===== src/rtl/serial_rx_sequencer_if.sv =====
// Host/receiver signal bundle for serial_rx_sequencer.
// slave  : the sequencer's view (config, receiver status and host pop in; receiver control and FIFO head out).
// master : the driving side's view (host plus receiver), directions mirrored.
interface serial_rx_sequencer_if #(
    parameter int BAUD_W = 32
);
    logic [BAUD_W-1:0] baud_i;
    logic [1:0]        dbits_i;
    logic              stop2_i;
    logic              par_en_i;
    logic              par_odd_i;
    logic              rx_idle_i;
    logic [63:0]       rx_dat_i;
    logic              rx_reset_o;
    logic [5:0]        rx_bits_o;
    logic [BAUD_W-1:0] rx_baud_o;
    logic [7:0]        dat_o;
    logic [2:0]        err_o;
    logic              valid_o;
    logic              ready_i;
    logic              overrun_o;
    logic              clr_i;

    modport slave (
        input  baud_i, dbits_i, stop2_i, par_en_i, par_odd_i, rx_idle_i, rx_dat_i, ready_i, clr_i,
        output rx_reset_o, rx_bits_o, rx_baud_o, dat_o, err_o, valid_o, overrun_o
    );

    modport master (
        output baud_i, dbits_i, stop2_i, par_en_i, par_odd_i, rx_idle_i, rx_dat_i, ready_i, clr_i,
        input  rx_reset_o, rx_bits_o, rx_baud_o, dat_o, err_o, valid_o, overrun_o
    );
endinterface


===== src/rtl/serial_rx_sequencer.sv =====
// serial_rx_sequencer: arms a 64-bit MSB-in serial receiver, waits for each frame,
// decodes start/data/parity/stop and queues {brk, par, frm, data} in a show-ahead FIFO.
// Optional feature macro: SERIAL_RX_PARITY_EN (parity bit in the frame and the par flag).
module serial_rx_sequencer #(
    parameter int DEPTH_LOG2 = 2,
    parameter int BAUD_W     = 32
) (
    input  logic                 clk_i,
    input  logic                 reset_i,
    serial_rx_sequencer_if.slave bus
);
    localparam int DEPTH = 1 << DEPTH_LOG2;
    localparam int ENT_W = 11;

    typedef enum logic [1:0] {ST_ARM, ST_WAIT, ST_BUSY, ST_CAP} state_t;

    state_t              state;
    state_t              state_nxt;
    logic [1:0]          dbits_q;
    logic                stop2_q;
    logic [5:0]          bits_q;
    logic [BAUD_W-1:0]   baud_q;
    logic                par_en_in;
    logic [63:0]         frame_p0;
    logic [63:0]         frame_al;
    logic [ENT_W-1:0]    entry;
    logic [ENT_W-1:0]    mem [DEPTH];
    logic [DEPTH_LOG2:0] wr_ptr;
    logic [DEPTH_LOG2:0] rd_ptr;
    logic [ENT_W-1:0]    last_q;
    logic                overrun_q;
    logic                push;
    logic                pop;
    logic                full;
    logic                empty;
    logic                accept;
    logic                drop;

    // Right-align the N frame bits so that f[0] is the start bit; the rest of the shift register is masked off.
    function automatic logic [63:0] align_frame(input logic [63:0] raw, input logic [5:0] n);
        logic [63:0] mask;
        mask = (64'd1 << n) - 64'd1;
        return (raw >> (7'd64 - {1'b0, n})) & mask;
    endfunction

    // Data bits follow the start bit LSB first; unused upper bits read as zero.
    function automatic logic [7:0] data_field(input logic [63:0] f, input logic [1:0] dbits);
        logic [7:0] keep;
        keep = 8'hFF >> (2'd3 - dbits);
        return f[8:1] & keep;
    endfunction

    // Stop bits always occupy the top of the frame, so they are located from N rather than from D/P.
    function automatic logic [ENT_W-1:0] decode_frame(input logic [63:0] f, input logic [5:0] n,
                                                      input logic [1:0] dbits, input logic stop2);
        logic frm;
        logic brk;
        frm = f[0] | ~f[n - 6'd1] | (stop2 & ~f[n - 6'd2]);
        brk = (f == 64'd0);
        return {brk, 1'b0, frm, data_field(f, dbits)};
    endfunction

`ifdef SERIAL_RX_PARITY_EN
    logic par_en_q;
    logic par_odd_q;

    // Parity sits directly after the last data bit, at f[D+1] = f[6 + dbits].
    function automatic logic parity_bad(input logic [63:0] f, input logic [1:0] dbits, input logic odd);
        logic [5:0] pidx;
        pidx = 6'd6 + {4'd0, dbits};
        return f[pidx] != ((^data_field(f, dbits)) ^ odd);
    endfunction

    // Parity options are latched together with the rest of the frame format at re-arm.
    always_ff @(posedge clk_i) begin
        if (reset_i) begin
            par_en_q  <= 1'b0;
            par_odd_q <= 1'b0;
        end else if (state == ST_ARM) begin
            par_en_q  <= bus.par_en_i;
            par_odd_q <= bus.par_odd_i;
        end
    end

    assign par_en_in = bus.par_en_i;
`else
    assign par_en_in = 1'b0;
`endif

    // State register.
    always_ff @(posedge clk_i) begin
        if (reset_i) state <= ST_ARM;
        else         state <= state_nxt;
    end

    // Next state: ARM lasts one cycle, then follow the receiver's idle flag around one frame.
    always_comb begin
        state_nxt = state;
        case (state)
            ST_ARM:  state_nxt = ST_WAIT;
            ST_WAIT: if (!bus.rx_idle_i) state_nxt = ST_BUSY;
            ST_BUSY: if (bus.rx_idle_i)  state_nxt = ST_CAP;
            ST_CAP:  state_nxt = ST_ARM;
            default: state_nxt = ST_ARM;
        endcase
    end

    // FSM outputs: receiver reset is held through sequencer reset and pulsed once per re-arm.
    always_comb begin
        bus.rx_reset_o = reset_i | (state == ST_ARM);
        push           = (state == ST_CAP);
    end

    // Frame format latched at re-arm so host-side changes never disturb a frame in flight.
    always_ff @(posedge clk_i) begin
        if (reset_i) begin
            bits_q  <= 6'd10;
            baud_q  <= '0;
            dbits_q <= 2'd3;
            stop2_q <= 1'b0;
        end else if (state == ST_ARM) begin
            dbits_q <= bus.dbits_i;
            stop2_q <= bus.stop2_i;
            baud_q  <= bus.baud_i;
            bits_q  <= 6'd7 + {4'd0, bus.dbits_i} + {5'd0, par_en_in} + {5'd0, bus.stop2_i};
        end
    end

    assign bus.rx_bits_o = bits_q;
    assign bus.rx_baud_o = baud_q;

    // ---- stage p0: snapshot of the receiver shift register on the cycle the frame completes
    always_ff @(posedge clk_i) begin
        if ((state == ST_BUSY) && bus.rx_idle_i) frame_p0 <= bus.rx_dat_i;
    end

    assign frame_al = align_frame(frame_p0, bits_q);

    // Decode the captured frame into the FIFO entry {brk, par, frm, data}.
    always_comb begin
        entry = decode_frame(frame_al, bits_q, dbits_q, stop2_q);
`ifdef SERIAL_RX_PARITY_EN
        entry[9] = par_en_q & parity_bad(frame_al, dbits_q, par_odd_q);
`endif
    end

    // FIFO status and show-ahead head; a pop in the same cycle frees the slot for a push when full.
    always_comb begin
        empty  = (wr_ptr == rd_ptr);
        full   = (wr_ptr[DEPTH_LOG2] != rd_ptr[DEPTH_LOG2]) &&
                 (wr_ptr[DEPTH_LOG2-1:0] == rd_ptr[DEPTH_LOG2-1:0]);
        pop    = ~empty & bus.ready_i;
        accept = push & (~full | pop);
        drop   = push & full & ~pop;
        bus.valid_o   = ~empty;
        bus.overrun_o = overrun_q;
        {bus.err_o, bus.dat_o} = empty ? last_q : mem[rd_ptr[DEPTH_LOG2-1:0]];
    end

    // FIFO storage (data only, never reset).
    always_ff @(posedge clk_i) begin
        if (accept) mem[wr_ptr[DEPTH_LOG2-1:0]] <= entry;
    end

    // FIFO pointers, last-popped hold value and sticky overrun (set beats clear).
    always_ff @(posedge clk_i) begin
        if (reset_i) begin
            wr_ptr    <= '0;
            rd_ptr    <= '0;
            last_q    <= '0;
            overrun_q <= 1'b0;
        end else begin
            if (accept) wr_ptr <= wr_ptr + 1'b1;
            if (pop) begin
                rd_ptr <= rd_ptr + 1'b1;
                last_q <= mem[rd_ptr[DEPTH_LOG2-1:0]];
            end
            if (drop)            overrun_q <= 1'b1;
            else if (bus.clr_i)  overrun_q <= 1'b0;
        end
    end
endmodule


===== src/flat_wrapper.sv =====
// flat-port wrapper written by rule: the top's interface ports become plain ports
module serial_rx_sequencer_flat 
#(
    parameter int DEPTH_LOG2 = 2,
    parameter int BAUD_W     = 32
)
  (clk_i, reset_i, bus_baud_i, bus_dbits_i, bus_stop2_i, bus_par_en_i, bus_par_odd_i, bus_rx_idle_i, bus_rx_dat_i, bus_ready_i, bus_clr_i, bus_rx_reset_o, bus_rx_bits_o, bus_rx_baud_o, bus_dat_o, bus_err_o, bus_valid_o, bus_overrun_o);
  serial_rx_sequencer_if #(.BAUD_W(BAUD_W)) bus_i ();
  input  logic clk_i;
  input  logic reset_i;
  input wire logic [$bits(bus_i.baud_i)-1:0] bus_baud_i;
  input wire logic [$bits(bus_i.dbits_i)-1:0] bus_dbits_i;
  input wire logic [$bits(bus_i.stop2_i)-1:0] bus_stop2_i;
  input wire logic [$bits(bus_i.par_en_i)-1:0] bus_par_en_i;
  input wire logic [$bits(bus_i.par_odd_i)-1:0] bus_par_odd_i;
  input wire logic [$bits(bus_i.rx_idle_i)-1:0] bus_rx_idle_i;
  input wire logic [$bits(bus_i.rx_dat_i)-1:0] bus_rx_dat_i;
  input wire logic [$bits(bus_i.ready_i)-1:0] bus_ready_i;
  input wire logic [$bits(bus_i.clr_i)-1:0] bus_clr_i;
  output wire logic [$bits(bus_i.rx_reset_o)-1:0] bus_rx_reset_o;
  output wire logic [$bits(bus_i.rx_bits_o)-1:0] bus_rx_bits_o;
  output wire logic [$bits(bus_i.rx_baud_o)-1:0] bus_rx_baud_o;
  output wire logic [$bits(bus_i.dat_o)-1:0] bus_dat_o;
  output wire logic [$bits(bus_i.err_o)-1:0] bus_err_o;
  output wire logic [$bits(bus_i.valid_o)-1:0] bus_valid_o;
  output wire logic [$bits(bus_i.overrun_o)-1:0] bus_overrun_o;
  assign bus_i.baud_i = bus_baud_i;
  assign bus_i.dbits_i = bus_dbits_i;
  assign bus_i.stop2_i = bus_stop2_i;
  assign bus_i.par_en_i = bus_par_en_i;
  assign bus_i.par_odd_i = bus_par_odd_i;
  assign bus_i.rx_idle_i = bus_rx_idle_i;
  assign bus_i.rx_dat_i = bus_rx_dat_i;
  assign bus_i.ready_i = bus_ready_i;
  assign bus_i.clr_i = bus_clr_i;
  assign bus_rx_reset_o = bus_i.rx_reset_o;
  assign bus_rx_bits_o = bus_i.rx_bits_o;
  assign bus_rx_baud_o = bus_i.rx_baud_o;
  assign bus_dat_o = bus_i.dat_o;
  assign bus_err_o = bus_i.err_o;
  assign bus_valid_o = bus_i.valid_o;
  assign bus_overrun_o = bus_i.overrun_o;
  serial_rx_sequencer #(.DEPTH_LOG2(DEPTH_LOG2), .BAUD_W(BAUD_W)) u_core (.clk_i(clk_i), .reset_i(reset_i), .bus(bus_i));
endmodule

===== config.mk =====
export PLATFORM = ihp-sg13g2
export DESIGN_NAME = serial_rx_sequencer_flat
export DESIGN_NICKNAME = d
export VERILOG_FILES = /design/src/rtl/serial_rx_sequencer_if.sv /design/src/rtl/serial_rx_sequencer.sv /design/src/flat_wrapper.sv
export SDC_FILE = /design/constraint.sdc
export NUM_CORES = 1
export LEC_CHECK = 0
export ABC_AREA = 1
export BUFFER_PORTS_ARGS = -buffer_cell sg13g2_buf_2
export CAP_MARGIN = 30
export CELL_PAD_IN_SITES_DETAIL_PLACEMENT = 2
export CELL_PAD_IN_SITES_GLOBAL_PLACEMENT = 2
export CORE_MARGIN = 24
export CORE_UTILIZATION = 37
export CTS_CLUSTER_DIAMETER = 80
export DETAILED_ROUTE_END_ITERATION = 10
export PLACE_DENSITY = 0.9
export SLEW_MARGIN = 20
export SYNTH_ARGS = -nofsm -noshare
export SYNTH_HDL_FRONTEND = slang
export SYNTH_SLANG_ARGS = --single-unit

===== constraint.sdc =====
create_clock -name clk_i -period 4.3 [get_ports clk_i]
set_input_delay 0.215 -clock clk_i [delete_from_list [all_inputs] [get_ports clk_i]]
set_output_delay 0.215 -clock clk_i [all_outputs]
set_load 0.1 [all_outputs]

; After elaboration in Yosys (flattened, before gate mapping)
; Memories as Yosys holds them, arrays and structs flattened. A register that Yosys moved wholly into a read port is not among the register bits.
; Cells that the tools add are included.
[word_totals]
register_bits = 125
latchBits = 0
mem_bits_rw = 40
rom_bits = 0
in_bits = 106
word_cells = 69
memories = 1
[mem_list]
columns = name, depth, width, read_ports, rd_clocked_by_memory_dff, wr, line
row1 = u_core.mem, 4, 10, 1, 1, 1, serial_rx_sequencer.sv:27  ; logic [ENT_W-1:0] mem [DEPTH];
[op_classes]
add_sub_neg = 9
mul = 0
div = 0
magnitude_cmp = 2
n_eq_ne = 8
n_shift = 3
n_mux = 14
n_bitwise = 16
reduce_logical = 6
[op_table]
columns = op, count
row1 = $and 64x64->64, 1
row2 = $logic_not 64->1, 1
row3 = $shl 1x6->64 const A, 1
row4 = $shr 64x7->64, 1
row5 = $sub 64x1->64 const B, 1
row6 = $lt 6x7->1 const B, 2
row7 = $bmux 1 s6, 2
row8 = $mux 11, 1
row9 = $and 8x8->8, 1
row10 = $mux 2, 4
row11 = $pmux 2 s4, 1
row12 = $shr 8x2->8 const A, 1
row13 = $sub 7x6->7 const A, 1
row14 = $add 3x1->3 const B, 2
row15 = $add 6x1->6, 1
row16 = $mux 1, 6
row17 = $sub 6x1->6 const B, 1
row18 = $sub 6x2->6 const B, 1
row19 = $and 1x1->1, 5
row20 = $not 1->1, 5
row21 = $add 3x2->4 const A, 1
row22 = $eq 2x2->1 const B, 2
row23 = $ne 2x2->1 const B, 2
row24 = $or 1x1->1, 4
row25 = other kinds (9), 10

; Logic depth before layout (Yosys ltp)
; Gate-level depths: netlist (run 1).
[depth]
word_depth = 8
mapped_depth = 19
ltp_nobuf = 18

; Worst setup path before layout (run 1)
; OpenSTA, ideal clock, no wires.
[synth_path]
kind = register -> register
startpoint = register u_core.bits_q[1], in the netlist u_core.bus.rx_bits_o[1]
endpoint = memory u_core.mem[0][8] (netlist name)
setup_ps = 118
arrival_ps = 1752
required_ps = 4182
slack_ps = 2430
path_stages_with_launch = 16
path_buffers = 2
period_less_slack_ps = 1870
cell_sequence = dfrbpq_1 > buf_16 > xnor2_1 > a21oi_2 > a21oi_1 > nand2_1 > o21ai_1 > buf_8 > nand2_2 > nor2b_1 > nand2_2 > nand2_2 > nand2_2 > nand2_2 > nor3_2 > nor2b_2
[synth_between]
elab_chain_len = 8
[synth_lines]
columns = element, line
row1 = start: declaration, serial_rx_sequencer.sv:21  ; logic [5:0] bits_q;
row2 = start signal: assignment, serial_rx_sequencer.sv:125  ; bits_q <= 6'd7 + {4'd0, bus.dbits_i} + {5'd0, par_en_in} + {5'd0, bus.stop2_i};
row3 = $sub 7x6->7 / $shl 1x6->64 (equally long branches), "serial_rx_sequencer.sv:43, serial_rx_sequencer.sv:42"
row4 = $shr 64x7->64 / $sub 64x1->64 (equally long branches), "serial_rx_sequencer.sv:43, serial_rx_sequencer.sv:42"
row5 = $and 64x64->64, serial_rx_sequencer.sv:43  ; return (raw >> (7'd64 - {1'b0, n})) & mask;
row6 = $bmux 1 s6, serial_rx_sequencer.sv:58  ; frm = f[0] | ~f[n - 6'd1] | (stop2 & ~f[n - 6'd2]);
row7 = $mux 1 (implied by the code), serial_rx_sequencer.sv:58
row8 = $not 1->1, serial_rx_sequencer.sv:58
row9 = $or 1x1->1 / $and 1x1->1 (equally long branches), serial_rx_sequencer.sv:58
row10 = $or 1x1->1 (*), serial_rx_sequencer.sv:58
row11 = end: declaration, serial_rx_sequencer.sv:27
; Every way passes the cells marked *; elsewhere a longest branch is shown, timed or not. The select of a mux whose other input is x is not followed.

; Worst setup path after layout (run 1)
[layout_path]
startpoint = register u_core.bits_q[0], in the netlist u_core.bus.rx_bits_o[0]
endpoint = memory u_core.mem[0][8] (netlist name)
; Same word-level chain as after synthesis.

==> results.toml, run 1 <==
[timing]
tns_ps = 0
hold_violations = 0
max_freq_mhz = 397.2
post-route-period-util = 0.5855
min_period_ps = 2518
drv_fanout = 1
rsz0062_at_grt = "no"
setup_viol = 0
tightest_slew_ps = 454.1
final_max_slew_viol_count = 0
holdWs_ps = 20.88
fin_worst_skew_ps = 16.07
slew_headroom = 0.8189

[global_routing]
grt_overflow = 0
antenna_found_initial = 0
grt_max_degree = 17
grt_pass1_wl_um = 57810
first_global_vias = 7363
gr-usage-all-layers = 0.09527

[worst_setup_path]
path_cells = "buf_1, xnor2_1, buf_1, buf_1, nand2_1, nand2_1, nand2_1, nor2_1, a21oi_1, o21ai_1, nor2b_1, nor2_1, nor2b_2, nor3_2, nor2b_2"
slowest_stage = "xnor2_1"
rr_worst_depth = 15
path_class = "flop to flop"
critPathCaptureType = "flop"
cp.required_ps = 4550
critPathMaxFanout = 8
cp-start-kind = "flop"
worstPathArrival_ps = 2770
crit_path_max_incr_delay_ps = 380

[drt]
drc = 0
totalWireLength_um = 38480
drt_iter0_drc = 443
wl_metal3_um = 15140
num_vias = 6701
avgRoutedWirePerCell_um = 32.92
routed_via_density = 5.732
metal2_length_um = 22140
drt_first_pass_iters = 5
postRouteAntennaNets = 0
dr_wl_metal4_um = 1205

[final_layout]
fillers = 2135
layout-drive-gt1-share = 0.1728
layout_commonest_cell = "nand2_1"
seqCellArea_um2 = 6075
antenna-diode-count = 0
area.growth.synth_to_final_pct = 28.29
final_nets = 1273
final_cell_mix = "177 x nand2_1, 124 x dfrbpq_1, 124 x tiehi, 113 x a21oi_1, 112 x buf_2"
multiInputGateArea_um2 = 5171
stdcell_count = 1169

[cts]
clock_latency_ps = 380
htree_levels = 5
cts_resized = 0
clkSlewWorstSetupHoldPaths_ps = 30
root_buffer = "buf_8"
cts_buffer_depth = 3
clock-sinks = 124
cts_buffers = 49
cts_tree = "built"

[synthesis]
avgSynthCellArea_um2 = 14.40
yosysWarnings = 1
synth_cell_types = 34
ys_seq_area_frac = 0.4896
netlist_instances = 862
netlist_area_um2 = 12410
ys_ff_latch = 124

[pwr]
p_per_area_nw_per_um2 = 272.4
vdd_drop_max_mv = 3.727
p_leak_nw = 1107

[floorplan]
io_pins = 158
die_h_um = 231.1
core.rowCount = 47
tap_cells = 0
coreArea_um2 = 32490
initial_core_util = 0.3819
dieWidth_um = 231.1
die-area_um2 = 53420

[hold_path]
min_path_cells = 3
min_path_type = "input pin to flop"

[place]
gp_congestion = 0.5441
port_buffers = 112
dp_hpwl_um = 23860
place_inst = 1104

[status]
status = "complete, but fails checks"
violations = "fanout limit"

[run]
cap_violations = 0
==> sequential cells by signal, summed over array words and instances, names as in the netlist, 2 cells and up, named ones only <==
signal	count
u_core.mem	40
u_core.bus.rx_baud_o	32
u_core.frame_p0	24
u_core.last_q	10
u_core.bus.rx_bits_o	4
u_core.rd_ptr	3
u_core.wr_ptr	3
u_core.dbits_q	2
u_core.state	2
==> worst max-delay path, delay by kind of cell, from the launching register on <==
| kind | cells | cell delay (ps) |
|---|---|---|
| xor gates and xnor gates | 1 | 380 |
| AOI/OAI and AO/OA | 2 | 210 |
| DFF | 1 | 240 |
| and+or+nand+nor | 9 | 890 |
| buffers and inverters | 3 | 680 |
==> final cells by class <==
| cell class | instances | area share |
|---|---|---|
| flip-flops and latches | 124 | 0.3816 |
| multi-input cells | 576 | 0.3248 |
| repair buffers | 184 | 0.1035 |
| clock buffers | 49 | 0.09448 |
| tie cells | 127 | 0.05790 |
| inverters | 105 | 0.03636 |
| clock inverters | 4 | 0.001368 |
==> metrics by stage <==
stage / setup slack, ps / utilization / power [mW] / instance area (um^2)
6_report: 1782 / 0.4900 / 4.336 / 15920
5_1_grt: 1552 / 0.4900 / 4.506 / 15920
4_1_cts: 1865 / 0.4880 / 4.312 / 15850
3_5_place_dp: 2008 / 0.4370 / 2.691 / 14200
3_3_place_gp: 2072 / 0.4370 / 2.657 / 14200
2_1_floorplan: 2430 / - / 2.468 / 13320
==> logic make-up after synthesis <==
family / after synthesis / share of synthesized area
compound gates: 217 / 0.1637
flops: 124 / 0.4896
other cells: 2 / 0.001170
mux: 19 / 0.02778
xor+xnor: 6 / 0.007019
buf+inv: 160 / 0.09256
simple gates: 334 / 0.2182
==> per-layer routing <==
layer / share of wire / vias up / global-route usage
Metal1: - / 3351 / -
Metal3: 0.39 / 149 / 0.1327
Metal2: 0.58 / 3201 / 0.2576
Metal5: 0 / - / 0
Metal4: 0.031 / 0 / 0.005158
==> timing repair <==
item,CTS,global route
endpoints found under the hold margin,8,4
setup buffers,0,0
hold buffers,8,4
==> report_power, final <==
part | internal [mW] | switching [mW] | total (mW)
registers | 1.78 | 0.0749 | 1.85
clock network | 1.10 | 0.488 | 1.59
logic | 0.245 | 0.648 | 0.892
total | 3.12 | 1.21 | 4.34
==> final timing paths <==
kind | startpoint | endpoint | slack, ps
max | u_core.bus.rx_bits_o[0]$_SDFFE_PP0P_ | u_core.mem[0][8]$_DFFE_PP_ | 1780
min | bus_baud_i[24] | u_core.bus.rx_baud_o[24]$_SDFFE_PP0P_ | 20
max reg2reg | u_core.bus.rx_bits_o[0]$_SDFFE_PP0P_ | u_core.mem[0][8]$_DFFE_PP_ | 1780
min reg2reg | u_core.mem[0][0]$_DFFE_PP_ | u_core.mem[0][0]$_DFFE_PP_ | 300
==> Yosys cell counts <==
cell | n | area share
nand2_1 | 177 | 0.10
dfrbpq_1 | 124 | 0.49
a21oi_1 | 113 | 0.083
inv_1 | 103 | 0.045
o21ai_1 | 84 | 0.061
nor2_1 | 76 | 0.044
buf_1 | 41 | 0.024
nand3_1 | 23 | 0.017
nand2_2 | 22 | 0.019
mux2_1 | 19 | 0.028
a22oi_1 | 9 | 0.0079
a21o_1 | 7 | 0.0072
buf_8 | 6 | 0.011
nor2b_2 | 6 | 0.0061
nor3_1 | 6 | 0.0044
nor3_2 | 5 | 0.0066
buf_4 | 4 | 0.0047
nand2b_1 | 4 | 0.0029
nand3b_1 | 4 | 0.0041
nor2b_1 | 4 | 0.0029
a21oi_2 | 3 | 0.0035
buf_2 | 3 | 0.0022
nand4_1 | 3 | 0.0026
xnor2_1 | 3 | 0.0035
xor2_1 | 3 | 0.0035
nor2_2 | 2 | 0.0018
a221oi_1 | 1 | 0.0012
buf_16 | 1 | 0.0037
inv_2 | 1 | 0.00058
inv_4 | 1 | 0.00088
nor4_1 | 1 | 0.00088
nor4_2 | 1 | 0.0018
tiehi | 1 | 0.00058
tielo | 1 | 0.00058
(Power assumes the default switching activity.)
==> inputs of run 2 (changes only) <==
--- a/config.mk
+++ b/config.mk
@@ -11,10 +11,10 @@
 export CELL_PAD_IN_SITES_DETAIL_PLACEMENT = 2
 export CELL_PAD_IN_SITES_GLOBAL_PLACEMENT = 2
 export CORE_MARGIN = 24
-export CORE_UTILIZATION = 37
+export CORE_UTILIZATION = 31
 export CTS_CLUSTER_DIAMETER = 80
 export DETAILED_ROUTE_END_ITERATION = 10
-export PLACE_DENSITY = 0.9
+export PLACE_DENSITY = 0.8
 export SLEW_MARGIN = 20
 export SYNTH_ARGS = -nofsm -noshare
 export SYNTH_HDL_FRONTEND = slang
==> constraint.sdc (replaced) <==
create_clock -name clk_i -period 2.05 [get_ports clk_i]
set_input_delay 0.1025 -clock clk_i [delete_from_list [all_inputs] [get_ports clk_i]]
set_output_delay 0.1025 -clock clk_i [all_outputs]
set_load 0.1 [all_outputs]
==> results.toml, run 2 (synthesis gave the netlist of run 1 again) <==
[drt]
drc = 0
avgRoutedWirePerCell_um = 28.38
drt_first_pass_iters = 4
routed_via_density = 5.412
postRouteAntennaNets = 0
totalWireLength_um = 35190
num_vias = 6711
drt_iter0_drc = 289

[floorplan]
tap_cells = 0
die-area_um2 = 61540
dieWidth_um = 248.1
io_pins = 158
die_h_um = 248.1
coreArea_um2 = 39250
core.rowCount = 52
initial_core_util = 0.3162

[worst_setup_path]
cp-start-kind = "flop"
critPathCaptureType = "flop"
regToRegSetupSlack_ps = 200
crit_path_frequent_cell = "nand2_1"
worstPathArrival_ps = 2100
path_cells = "buf_2, buf_1, nand2_1, nand2_1, nand2_1, nand2_1, nand2_1, nand2_1, o21ai_1, a21oi_1, nand2_1, nand2_2, nor2b_2, nor2b_2, nor3_2, nor2b_2"
critPathMaxFanout = 7
crit_path_max_incr_delay_ps = 230
cp.required_ps = 2300
slowest_stage = "dfrbpq_2"
path_class = "flop to flop"

[status]
status = "complete, but fails checks"
violations = "fanout limit"

[cts]
clkSlewWorstSetupHoldPaths_ps = 20
htree_levels = 5
root_buffer = "buf_8"
cts_tree = "built"
cts_buffers = 49
clock_latency_ps = 370
clock-sinks = 124
cts_buffer_depth = 3

[hold_path]
min_path_type = "input pin to flop"

[timing]
setup_viol = 0
slew_headroom = 0.8174
fin_worst_skew_ps = 8.188
rsz0062_at_grt = "no"
tns_ps = 0
tightest_slew_ps = 457.7
hold_violations = 0
holdWs_ps = 89.38
post-route-period-util = 0.9038
max_freq_mhz = 539.8
drv_fanout = 1
min_period_ps = 1853
final_max_slew_viol_count = 0

[final_layout]
final_cell_mix = "176 x nand2_1, 124 x tiehi, 123 x dfrbpq_1, 115 x buf_2, 113 x a21oi_1"
antenna-diode-count = 0
final_nets = 1344
layout_commonest_cell = "nand2_1"
layout-drive-gt1-share = 0.1694
largest_reg_flops = 40
area.growth.synth_to_final_pct = 36.51

[global_routing]
grt_max_degree = 17
grt_overflow = 0
grt_pass1_wl_um = 54500
gr-usage-all-layers = 0.07637
antenna_found_initial = 0
first_global_vias = 7519

[pwr]
vdd_drop_max_mv = 11.76
seqPwrFrac = 0.427
power.total_mw = 9.081
p_per_area_nw_per_um2 = 536.1
p_switching_mw = 2.449
power_switching_share = 0.2696
combPwrFrac = 0.210
p_leak_nw = 1474
power_frac_clock = 0.363
internal_power_mw = 6.631

[run]
cap_violations = 0

[place]
gp_congestion = 0.5126
port_buffers = 112
dp_hpwl_um = 23920
## run 2: power by group through the flow
stage	logic, mW	registers, mW	clock network, mW
2_1_floorplan	1.10	4.07	0
3_3_place_gp	1.75	3.87	0
3_5_place_dp	1.79	3.89	0
4_1_cts	1.88	3.87	3.29
5_1_grt	2.11	3.90	3.47
6_report	1.91	3.88	3.30
## run 2: worst max-delay path: cells and delay by family, from the launching register on
family | cells | cell delay (ps)
AO/OA/AOI/OAI | 2 | 380
AND/OR/NAND/NOR | 12 | 840
flip-flops | 1 | 230
buffers and inverters | 2 | 280
## run 2: worst paths after layout
check | start | to | depth (start not counted)
max reg2reg | u_core.bus.rx_bits_o[0]$_SDFFE_PP0P_ | u_core.mem[2][8]$_DFFE_PP_ | 16
max | u_core.bus.rx_bits_o[0]$_SDFFE_PP0P_ | u_core.mem[2][8]$_DFFE_PP_ | 16
min reg2reg | u_core.mem[0][2]$_DFFE_PP_ | u_core.mem[0][2]$_DFFE_PP_ | 2
min | bus_ready_i | u_core.rd_ptr[0]$_SDFFE_PP0P_ | 4
## run 2: through the flow
step / instance area (um^2) / util / setup slack (ps) / cells
final: 16940 / 0.4316 / 197.3 / 1240
after global routing: 16940 / 0.4316 / 1.642 / 1240
after CTS: 16900 / 0.4307 / 65.09 / 1237
after detailed placement: 14360 / 0.3660 / 78.60 / 1122
after global placement: 14360 / 0.3660 / 149.3 / 1122
after floorplan: 13320 / - / 180.0 / 987
## run 2: timing repair
item | CTS | global route
setup buffers | 0 | 3
gates resized for setup | 0 | 3
hold buffers | 62 | 0
endpoints found under the setup margin | 0 | 8
hold endpoints to repair | 66 | 0
## run 2: final cells by class
type	instances	area (um^2)
inverter	105	578.8
tie	127	921.7
sequential	124	6076
clock inverter	4	21.77
timing repair buffer	255	2662
multi-input combinational	576	5175
clock buffer	49	1504
fill	2643	22310
## run 2: layer usage
| layer | wire length (um) | vias to the layer above | track usage |
|---|---|---|---|
| Metal1 | - | 3505 | - |
| Metal4 | 406 | 5 | 0.0001406 |
| Metal2 | 20520 | 3145 | 0.2046 |
| Metal3 | 14260 | 56 | 0.1108 |
| Metal5 | 10 | - | 0 |
==> inputs of run 3 (changes only) <==
--- a/config.mk
+++ b/config.mk
@@ -14,7 +14,7 @@
 export CORE_UTILIZATION = 31
 export CTS_CLUSTER_DIAMETER = 80
 export DETAILED_ROUTE_END_ITERATION = 10
-export PLACE_DENSITY = 0.8
+export PLACE_DENSITY_LB_ADDON = 0.1
 export SLEW_MARGIN = 20
 export SYNTH_ARGS = -nofsm -noshare
 export SYNTH_HDL_FRONTEND = slang
==> results.toml, run 3 (synthesis gave the netlist of run 1 again) <==
[floorplan]
coreArea_um2 = 39250
die-area_um2 = 61540
initial_core_util = 0.3162
die_h_um = 248.1
dieWidth_um = 248.1
tap_cells = 0
core.rowCount = 52
io_pins = 158

[drt]
routed_via_density = 5.137
drt_iter0_drc = 268
postRouteAntennaNets = 0
drc = 0
avgRoutedWirePerCell_um = 25.96
totalWireLength_um = 32320
drt_first_pass_iters = 4
num_vias = 6396

[final_layout]
area.growth.synth_to_final_pct = 37.08
final_nets = 1349
final_cell_mix = "176 x nand2_1, 124 x tiehi, 123 x dfrbpq_1, 121 x buf_2, 112 x a21oi_1"
layout-drive-gt1-share = 0.1743
layout_commonest_cell = "nand2_1"
antenna-diode-count = 0
largest_reg_flops = 40

[status]
violations = "fanout limit"
status = "complete, but fails checks"

[place]
dp_hpwl_um = 24010
port_buffers = 112
gp_congestion = 0.5248

[cts]
clkSlewWorstSetupHoldPaths_ps = 30
cts_buffers = 49
htree_levels = 5
root_buffer = "buf_8"
cts_tree = "built"
cts_buffer_depth = 3
clock_latency_ps = 370
clock-sinks = 124

[timing]
hold_violations = 0
min_period_ps = 1826
tns_ps = 0
tightest_slew_ps = 439.2
setup_viol = 0
rsz0062_at_grt = "no"
drv_fanout = 1
holdWs_ps = 55.66
fin_worst_skew_ps = 14.03
slew_headroom = 0.8249
final_max_slew_viol_count = 0
max_freq_mhz = 547.7
post-route-period-util = 0.8906

[global_routing]
grt_max_degree = 17
first_global_vias = 7338
grt_pass1_wl_um = 50360
gr-usage-all-layers = 0.07061
grt_overflow = 0
antenna_found_initial = 0

[hold_path]
min_path_type = "input pin to flop"

[worst_setup_path]
slowest_stage = "dfrbpq_1"
critPathMaxFanout = 7
crit_path_max_incr_delay_ps = 290
cp-start-kind = "flop"
path_cells = "nor2_2, buf_2, a21oi_2, buf_1, nand2_1, o21ai_1, a21oi_1, nand2_1, nand2_2, nor2b_2, nor2b_2, nor3_2, nor2b_2"
crit_path_frequent_cell = "nor2b_2"
path_buf_inv = 2
path_class = "flop to flop"
worstPathArrival_ps = 2080
critPathCaptureType = "flop"
cp.required_ps = 2300
crit_family = "simple AND/OR/NAND/NOR gates"

[pwr]
vdd_drop_max_mv = 17.71
p_per_area_nw_per_um2 = 531.5
p_leak_nw = 1467

[run]
cap_violations = 0
[run 3: changes by cell type in the layout (fill, tap and decap cells not counted), sizes merged]
cell	before	now
dlygate4sd3	62	65
buf	242	244
[run 3: final cells by class]
type                       instances  area [um^2]
multi-input combinational        576         5180
sequential                       124         6076
inverter                         105        578.8
clock buffer                      49         1504
fill                            2647        22240
clock inverter                     4        21.77
tie                              127        921.7
timing repair buffer             260         2727
[run 3: worst paths after layout]
check                           depth (start not counted)  slack (ps)                            startpoint                             to
worst min-delay path                                    5          60                           bus_ready_i                           flop
worst max register to register                         13         220  u_core.bus.rx_bits_o[1]$_SDFFE_PP1P_     u_core.mem[0][8]$_DFFE_PP_
worst max-delay path                                   13         220  u_core.bus.rx_bits_o[1]$_SDFFE_PP1P_     u_core.mem[0][8]$_DFFE_PP_
worst min register to register                          2         300         u_core.frame_p0[44]$_DFFE_PP_  u_core.frame_p0[44]$_DFFE_PP_
[run 3: worst register-to-register path, stage by stage, from the launching register on]
cell	delay (ps)
dfrbpq_1	290
nor2_2	100
buf_2	100
a21oi_2	140
buf_1	200
nand2_1	90
o21ai_1	260
a21oi_1	140
nand2_1	70
nand2_2	50
nor2b_2	60
nor2b_2	70
nor3_2	110
nor2b_2	40
[run 3: metal layers]
| metal | wire, um | GRT usage | up-vias | part of all wire |
|---|---|---|---|---|
| Metal3 | 13820 | 0.1113 | 22 | 0.43 |
| Metal4 | 106 | 0 | 0 | 0.0033 |
| Metal1 | - | - | 3514 | - |
| Metal5 | 0 | 0 | - | 0 |
| Metal2 | 18390 | 0.1780 | 2860 | 0.57 |
[run 3: what timing repair did]
| action | CTS | global route |
|---|---|---|
| setup buffers | 0 | 3 |
| hold endpoints to repair | 65 | 0 |
| gates resized for setup | 0 | 3 |
| endpoints found under the setup margin | 0 | 8 |
| hold buffers | 65 | 0 |
[run 3: report_power, final]
group | internal (mW) | switching [mW] | total (mW)
registers | 3.73 | 0.130 | 3.86
logic | 0.598 | 1.30 | 1.89
clock network | 2.32 | 0.976 | 3.29
total | 6.64 | 2.40 | 9.04
[run 3: per-stage QoR]
step,cells,setup slack [ps],power [mW],instance area [um^2],utilization
floorplan,987,180.0,5.177,13320,-
global placement,1124,139.4,5.667,14390,0.3666
detailed placement,1124,123.3,5.697,14390,0.3666
CTS,1242,104.0,9.116,16980,0.4325
global route,1245,26.71,9.471,17010,0.4334
finish,1245,224.2,9.042,17010,0.4334
